### src/rtl/mc_ctrl_pkg.sv
// Shared types and encodings for the multicycle control unit: state codes,
// datapath mux select encodings and the opcode class used after DECODE.
package mc_ctrl_pkg;

    // Controller states. The numeric codes are visible on state_o and
    // must stay fixed; codes 13-15 are unused.
    typedef enum logic [3:0] {
        S_FETCH  = 4'd0,
        S_DECODE = 4'd1,
        S_MEMADR = 4'd2,
        S_MEMRD  = 4'd3,
        S_MEMWB  = 4'd4,
        S_MEMWR  = 4'd5,
        S_EXEC   = 4'd6,
        S_ALUWB  = 4'd7,
        S_BRANCH = 4'd8,
        S_ADDIEX = 4'd9,
        S_ADDIWB = 4'd10,
        S_JUMP   = 4'd11,
        S_TRAP   = 4'd12
    } state_t;

    // ALU operand B select.
    localparam logic [1:0] SRCB_B     = 2'd0;
    localparam logic [1:0] SRCB_FOUR  = 2'd1;
    localparam logic [1:0] SRCB_IMM   = 2'd2;
    localparam logic [1:0] SRCB_SHIMM = 2'd3;

    // ALU operation select.
    localparam logic [1:0] ALUOP_ADD   = 2'd0;
    localparam logic [1:0] ALUOP_SUB   = 2'd1;
    localparam logic [1:0] ALUOP_FUNCT = 2'd2;

    // Next-PC source select.
    localparam logic [1:0] PCSRC_ALU    = 2'd0;
    localparam logic [1:0] PCSRC_ALUOUT = 2'd1;
    localparam logic [1:0] PCSRC_JUMP   = 2'd2;

    // Instruction class, produced by the opcode decoder.
    typedef enum logic [2:0] {
        CL_LW   = 3'd0,
        CL_SW   = 3'd1,
        CL_RT   = 3'd2,
        CL_BEQ  = 3'd3,
        CL_BNE  = 3'd4,
        CL_ADDI = 3'd5,
        CL_J    = 3'd6,
        CL_ILL  = 3'd7
    } op_class_t;

    // State entered after DECODE for a given instruction class.
    function automatic state_t decode_target(op_class_t cls);
        state_t nxt;
        case (cls)
            CL_LW, CL_SW:   nxt = S_MEMADR;
            CL_RT:          nxt = S_EXEC;
            CL_BEQ, CL_BNE: nxt = S_BRANCH;
            CL_ADDI:        nxt = S_ADDIEX;
            CL_J:           nxt = S_JUMP;
            default:        nxt = S_TRAP;
        endcase
        return nxt;
    endfunction

endpackage

### src/rtl/mc_op_decode.sv
// Combinational opcode classifier. Anything that does not match a supported
// opcode (including bne when it is disabled) is reported as illegal.
module mc_op_decode
    import mc_ctrl_pkg::*;
#(
    parameter int unsigned         OP_W     = 6,
    parameter logic [OP_W-1:0]     OP_LW    = OP_W'(35),
    parameter logic [OP_W-1:0]     OP_SW    = OP_W'(43),
    parameter logic [OP_W-1:0]     OP_RTYPE = OP_W'(0),
    parameter logic [OP_W-1:0]     OP_BEQ   = OP_W'(4),
    parameter logic [OP_W-1:0]     OP_BNE   = OP_W'(5),
    parameter logic [OP_W-1:0]     OP_ADDI  = OP_W'(8),
    parameter logic [OP_W-1:0]     OP_J     = OP_W'(2),
    parameter bit                  EN_BNE   = 1'b1
) (
    input  logic [OP_W-1:0] op,
    output op_class_t       op_class
);

    // Map the raw opcode to its class; opcodes are distinct so order is irrelevant.
    always_comb begin
        // NOTE: a default assigned before any branch means every path drives
        // op_class, so no latch is inferred.
        op_class = CL_ILL;
        if (op == OP_LW) begin
            op_class = CL_LW;
        end else if (op == OP_SW) begin
            op_class = CL_SW;
        end else if (op == OP_RTYPE) begin
            op_class = CL_RT;
        end else if (op == OP_BEQ) begin
            op_class = CL_BEQ;
        end else if (EN_BNE && (op == OP_BNE)) begin
            op_class = CL_BNE;
        end else if (op == OP_ADDI) begin
            op_class = CL_ADDI;
        end else if (op == OP_J) begin
            op_class = CL_J;
        end
    end

endmodule

### src/rtl/mc_ctrl_fsm.sv
// Multicycle MIPS-style control unit. Sequences fetch, decode, execute,
// memory and writeback; memory states wait on mem_ready, unknown opcodes
// go through a one-cycle TRAP state that pulses illegal_op.
module mc_ctrl_fsm
    import mc_ctrl_pkg::*;
#(
    parameter int unsigned         OP_W     = 6,
    parameter logic [OP_W-1:0]     OP_LW    = OP_W'(35),
    parameter logic [OP_W-1:0]     OP_SW    = OP_W'(43),
    parameter logic [OP_W-1:0]     OP_RTYPE = OP_W'(0),
    parameter logic [OP_W-1:0]     OP_BEQ   = OP_W'(4),
    parameter logic [OP_W-1:0]     OP_BNE   = OP_W'(5),
    parameter logic [OP_W-1:0]     OP_ADDI  = OP_W'(8),
    parameter logic [OP_W-1:0]     OP_J     = OP_W'(2),
    parameter bit                  EN_BNE   = 1'b1
) (
    input  logic            clk,
    input  logic            rst,
    input  logic [OP_W-1:0] OP,
    input  logic            mem_ready,
    output logic            IorD,
    output logic            AluSrcA,
    output logic [1:0]      ALUSrcB,
    output logic [1:0]      ALUOp,
    output logic [1:0]      PCSrc,
    output logic            IRWrite,
    output logic            PCWrite,
    output logic            RegDst,
    output logic            MemtoReg,
    output logic            RegWrite,
    output logic            Branch,
    output logic            BranchNe,
    output logic            MemRead,
    output logic            MemWrite,
    output logic            illegal_op,
    output logic [3:0]      state_o
);

    state_t    state_q;
    state_t    state_d;
    op_class_t dec_class;
    op_class_t class_q;

    mc_op_decode #(
        .OP_W     (OP_W),
        .OP_LW    (OP_LW),
        .OP_SW    (OP_SW),
        .OP_RTYPE (OP_RTYPE),
        .OP_BEQ   (OP_BEQ),
        .OP_BNE   (OP_BNE),
        .OP_ADDI  (OP_ADDI),
        .OP_J     (OP_J),
        .EN_BNE   (EN_BNE)
    ) u_op_decode (
        .op       (OP),
        .op_class (dec_class)
    );

    // State register plus the instruction class captured during DECODE.
    always_ff @(posedge clk or posedge rst) begin
        // NOTE: sequential state uses non-blocking assignments so every
        // register samples its inputs from before the edge.
        if (rst) begin
            state_q <= S_FETCH;
            // NOTE: class_q is a single control register, not a memory array,
            // so it is reset to a safe value along with the state.
            class_q <= CL_ILL;
        end else begin
            state_q <= state_d;
            if (state_q == S_DECODE) begin
                class_q <= dec_class;
            end
        end
    end

    // Next-state and output decode; mem_ready gating is the only Mealy term.
    always_comb begin
        state_d    = state_q;
        IorD       = 1'b0;
        AluSrcA    = 1'b0;
        ALUSrcB    = SRCB_B;
        ALUOp      = ALUOP_ADD;
        PCSrc      = PCSRC_ALU;
        IRWrite    = 1'b0;
        PCWrite    = 1'b0;
        RegDst     = 1'b0;
        MemtoReg   = 1'b0;
        RegWrite   = 1'b0;
        Branch     = 1'b0;
        BranchNe   = 1'b0;
        MemRead    = 1'b0;
        MemWrite   = 1'b0;
        illegal_op = 1'b0;

        case (state_q)
            S_FETCH: begin
                MemRead = 1'b1;
                ALUSrcB = SRCB_FOUR;
                IRWrite = mem_ready;
                PCWrite = mem_ready;
                if (mem_ready) begin
                    state_d = S_DECODE;
                end
            end
            S_DECODE: begin
                ALUSrcB = SRCB_SHIMM;
                state_d = decode_target(dec_class);
            end
            S_MEMADR: begin
                AluSrcA = 1'b1;
                ALUSrcB = SRCB_IMM;
                state_d = (class_q == CL_SW) ? S_MEMWR : S_MEMRD;
            end
            S_MEMRD: begin
                IorD    = 1'b1;
                MemRead = 1'b1;
                if (mem_ready) begin
                    state_d = S_MEMWB;
                end
            end
            S_MEMWB: begin
                MemtoReg = 1'b1;
                RegWrite = 1'b1;
                state_d  = S_FETCH;
            end
            S_MEMWR: begin
                IorD     = 1'b1;
                MemWrite = 1'b1;
                if (mem_ready) begin
                    state_d = S_FETCH;
                end
            end
            S_EXEC: begin
                AluSrcA = 1'b1;
                ALUOp   = ALUOP_FUNCT;
                state_d = S_ALUWB;
            end
            S_ALUWB: begin
                RegDst   = 1'b1;
                RegWrite = 1'b1;
                state_d  = S_FETCH;
            end
            S_BRANCH: begin
                AluSrcA  = 1'b1;
                ALUOp    = ALUOP_SUB;
                PCSrc    = PCSRC_ALUOUT;
                Branch   = (class_q == CL_BEQ);
                BranchNe = (class_q == CL_BNE);
                state_d  = S_FETCH;
            end
            S_ADDIEX: begin
                AluSrcA = 1'b1;
                ALUSrcB = SRCB_IMM;
                state_d = S_ADDIWB;
            end
            S_ADDIWB: begin
                RegWrite = 1'b1;
                state_d  = S_FETCH;
            end
            S_JUMP: begin
                PCSrc   = PCSRC_JUMP;
                PCWrite = 1'b1;
                state_d = S_FETCH;
            end
            S_TRAP: begin
                illegal_op = 1'b1;
                state_d    = S_FETCH;
            end
            default: begin
                // Unused encodings recover to FETCH with all outputs low.
                state_d = S_FETCH;
            end
        endcase

        // Reset holds every enable low, including the FETCH read request.
        if (rst) begin
            IRWrite    = 1'b0;
            PCWrite    = 1'b0;
            RegWrite   = 1'b0;
            MemWrite   = 1'b0;
            Branch     = 1'b0;
            BranchNe   = 1'b0;
            MemRead    = 1'b0;
            illegal_op = 1'b0;
        end
    end

    assign state_o = state_q;

endmodule

### config.mk
export PLATFORM = ihp-sg13g2
export DESIGN_NAME = mc_ctrl_fsm
export DESIGN_NICKNAME = d
export VERILOG_FILES = /design/src/rtl/mc_ctrl_pkg.sv /design/src/rtl/mc_op_decode.sv /design/src/rtl/mc_ctrl_fsm.sv
export SDC_FILE = /design/constraint.sdc
export NUM_CORES = 1
export LEC_CHECK = 0
export ABC_CLOCK_PERIOD_IN_PS = 1800
export BUFFER_PORTS_ARGS = -buffer_cell sg13g2_buf_2
export CAP_MARGIN = 10
export CORE_AREA = 24 24 87 90
export CTS_BUF_LIST = sg13g2_buf_4 sg13g2_buf_8
export DETAILED_ROUTE_END_ITERATION = 8
export DIE_AREA = 0 0 111 114
export GPL_TIMING_DRIVEN = 0
export SLEW_MARGIN = 20
export SYNTH_ARGS = -nofsm -noshare
export SYNTH_HDL_FRONTEND = slang
export SYNTH_SLANG_ARGS = --single-unit
### constraint.sdc
create_clock -name clk -period 1.8 [get_ports clk]
set_input_delay 0.27 -clock clk [delete_from_list [all_inputs] [get_ports clk]]
set_output_delay 0.27 -clock clk [all_outputs]
set_load 0.005 [all_outputs]
==> flow_metrics.py <==
metrics = {
    "outcome": {
        "status": "finished clean",
    },
    "drt": {
        "viasPerCell": 6.08,
        "drtIter0Drc": 79,
        "drcViolationCount": 0,
        "drt_pass1_iterations": 4,
        "drt.antenna.violating_nets": 0,
        "routed_wire_length_per_instance_um": 23.3,
        "routed_wirelength_um": 3630,
        "total_number_of_vias": 949,
    },
    "cts": {
        "tritoncts_clock_tree": "done",
        "clk_path_buf_depth": 2,
        "inserted_clock_buffers": 3,
        "clk_root_buffer_cell": "buf_4",
        "post_cts_resized": 0,
        "numClockSinks": 7,
        "post_cts_hold_fix_bufs": 0,
        "cts-htree-levels": 1,
        "cts.repair_timing.setup_buffer_count": 0,
        "clk_latency_ns": 0.16,
        "worst_setup_hold_path_clk_slew_ns": 0.03,
    },
    "sta": {
        "final_period_minus_worst_setup_slack_ns": 1.59,
        "finalClockSkew_ns": 0.00155,
        "setup_viol": 0,
        "final_min_period_over_clock_period_pct": 88.2,
        "worstMarginPinSlew_ns": 0.186,
        "rsz0062_at_grt": "false",
        "worst_slew_margin_rel_pct": 92.6,
        "drv_fanout": 0,
        "finalHoldViolCount": 0,
        "max_clock_freq_mhz": 630,
        "setup_total_negative_slack_ns": 0,
        "timing_max_transition_violations_final": 0,
    },
    "critical_path": {
        "worst-r2r-cell-count": 7,
        "path_cells": "buf_2 -> buf_1 -> buf_2 -> buf_1 -> nand2_1 -> mux2_1 -> nor3_1 -> buf_2",
        "reg2reg_setup_slack_ns": 0.70,
        "path_common_cell": "buf_2",
        "crit_path_max_incr_delay_ns": 0.19,
        "crit_path_top_delay_cell": "dfrbpq_1",
        "crit_path_max_fanout": 8,
        "path_class": "register to primary output",
        "endpoint_kind": "primary output",
        "cp_data_arrival_time_ns": 1.32,
        "critPathLaunchType": "register",
        "rr_endpoint": "state_o[0]$_DFFE_PP0P_",
        "worst_reg2reg_path_startpoint": "state_o[1]$_DFFE_PP0P_",
        "cpLargestDelayFamily": "buffers and inverters",
        "critical_path_buf_inv_count": 5,
        "required_time_at_the_worst_slack_endpoint_ns": 1.53,
    },
    "synth": {
        "synthesis.area_um2": 1390,
        "post_synth_inst_count": 117,
        "yosysTopAreaCell": "dfrbpq_1",
        "synth_seq_cells": 7,
        "synthesis.yosys.warnings": 1,
        "syn_nets": 126,
        "synth_cell_types": 25,
        "synthDominantCellAreaShare_pct": 24.7,
        "synth_most_common_cell": "nor3_1",
        "synth_common_cells": "nor3_1 (14), nor2_1 (13), nand2b_1 (10), o21ai_1 (10)",
        "syn_area_per_cell_um2": 11.8,
        "largest_cells_by_area_after_synthesis": "dfrbpq_1 (25%), nor3_1 (9.2%), nor2_1 (6.8%)",
        "synth_sequential_area_ratio_pct": 24.7,
        "most_frequently_used_flop_master_after_synthesis": "dfrbpq_1",
    },
    "finish": {
        "fillers": 244,
        "final_core_utilization_pct": 45.8,
        "area.growth.synth_to_final_pct": 25.7,
        "post_route_cells_drive_above_1_share_pct": 25.0,
        "finish.cell_count_without_fillers": 156,
        "antenna_cells_inserted": 0,
        "fin_nets": 166,
    },
    "global_routing": {
        "grt_first_pass_wirelength_um": 5730,
        "grt_start_max_net_pins": 9,
        "first_global_vias": 951,
        "grt_antenna_before_repair": 0,
        "total_global_routing_overflow": 0,
        "gr-usage-all-layers_pct": 4.04,
    },
    "floorplanning": {
        "start_util_pct": 36.5,
        "num_io_pins": 31,
        "dieArea_um2": 12700,
        "tap-cell-count": 0,
        "width_of_the_die_um": 111,
        "core_um2": 3800,
        "dieHeight_um": 114,
        "num_rows": 16,
    },
    "power_and_ir_drop": {
        "powerDensity_nw_per_um2": 523,
        "ir_worst_vdd_v": 0.00271,
        "leakage_nw": 136,
        "power_mw": 0.911,
    },
    "worst_hold_path": {
        "hold_path.startpoint": "class_q[0]$_DFFE_PP1P_",
        "hold_path_class": "register to register",
        "hold-path-endpoint": "class_q[0]$_DFFE_PP1P_",
        "hold_depth": 1,
    },
    "placement": {
        "numPlacedInstances": 152,
        "io_buffers": 29,
        "place.gp.congestion": 0.513,
        "post-dp-hpwl_um": 3000,
    },
    "run": {
        "drv.max_cap_violation_count": 0,
    },
}
[per-layer routing]
| layer | part of all wire (%) | wire [um] | GRT usage [%] |
|---|---|---|---|
| Metal2 | 52 | 1880 | 10.8 |
| Metal5 | 0 | 0 | 0 |
| Metal3 | 44 | 1600 | 5.91 |
| Metal4 | 4.3 | 156 | 0.193 |
[kinds of logic after synthesis]
group / count (synthesis) / synth area share, %
AO/OA/AOI/OAI: 23 / 16.6
AND/OR/NAND/NOR: 68 / 45.6
multiplexers: 2 / 2.62
XOR/XNOR: 2 / 2.09
buffers and inverters: 15 / 8.38
flip-flops: 7 / 24.7
[per-stage QoR]
| step | cell area (um^2) | worst slack (ns) | hold slack, ns |
|---|---|---|---|
| finish | 1740 | 0.213 | 0.337 |
| global route | 1740 | 0.0860 | 0.355 |
| CTS | 1740 | 0.217 | 0.338 |
| detailed placement | 1690 | 0.405 | 0.328 |
| global placement | 1650 | 0.589 | 0.323 |
| floorplan | 1390 | 0.819 | 0.310 |
[power breakdown]
group	switching [mW]	internal [mW]
sequential	0.0426	0.289
combinational	0.252	0.231
clock	0.0350	0.0624
total	0.330	0.582
[area by class of cell]
type	instances	area [um^2]	area share, %
multi-input combinational	95	927	53.2
sequential	7	343	19.7
inverter	7	38.1	2.19
buffer	8	78.0	4.48
clock inverter	1	5.44	0.313
timing repair buffer	35	307	17.6
clock buffer	3	43.5	2.50
[layout by cell type (no fill, tap or decap)]
| cell | Yosys | final |
|---|---|---|
| buf_2 | 3 | 32 |
| nor3_1 | 14 | 14 |
| nor2_1 | 13 | 13 |
| nand2b_1 | 10 | 10 |
| o21ai_1 | 10 | 10 |
| buf_1 | 3 | 9 |
| inv_1 | 7 | 8 |
| dfrbpq_1 | 7 | 7 |
| nor2b_1 | 6 | 6 |
| buf_4 | 2 | 5 |
| nand2_1 | 5 | 5 |
| a21oi_1 | 5 | 5 |
| a22oi_1 | 4 | 4 |
| nand3_1 | 4 | 4 |
| a21o_1 | 4 | 4 |
| nor4_1 | 4 | 4 |
| nand3b_1 | 3 | 3 |
| or2_1 | 3 | 3 |
| xnor2_1 | 2 | 2 |
| and3_1 | 2 | 2 |
| mux2_1 | 2 | 2 |
| nand2b_2 | 1 | 1 |
| or3_1 | 1 | 1 |
| nor4_2 | 1 | 1 |
| and2_1 | 1 | 1 |
[worst max path at each step]
| stage | start | end | slack [ns] | cells after the start |
|---|---|---|---|---|
| 2_1_floorplan | state_o[2]$_DFFE_PP0P_ | Branch | 0.82 | 4 |
| 3_3_place_gp | state_o[2]$_DFFE_PP0P_ | Branch | 0.59 | 5 |
| 3_5_place_dp | state_o[1]$_DFFE_PP0P_ | PCWrite | 0.40 | 8 |
| 4_1_cts | state_o[1]$_DFFE_PP0P_ | PCWrite | 0.22 | 8 |
| 5_1_grt | state_o[1]$_DFFE_PP0P_ | PCWrite | 0.09 | 8 |
| 6_report | state_o[1]$_DFFE_PP0P_ | PCWrite | 0.21 | 8 |
[state kept, by name, indices dropped and copies added (netlist names)]
signal	cells
class_q	3
state_o	4
(Power assumes the default switching activity.)
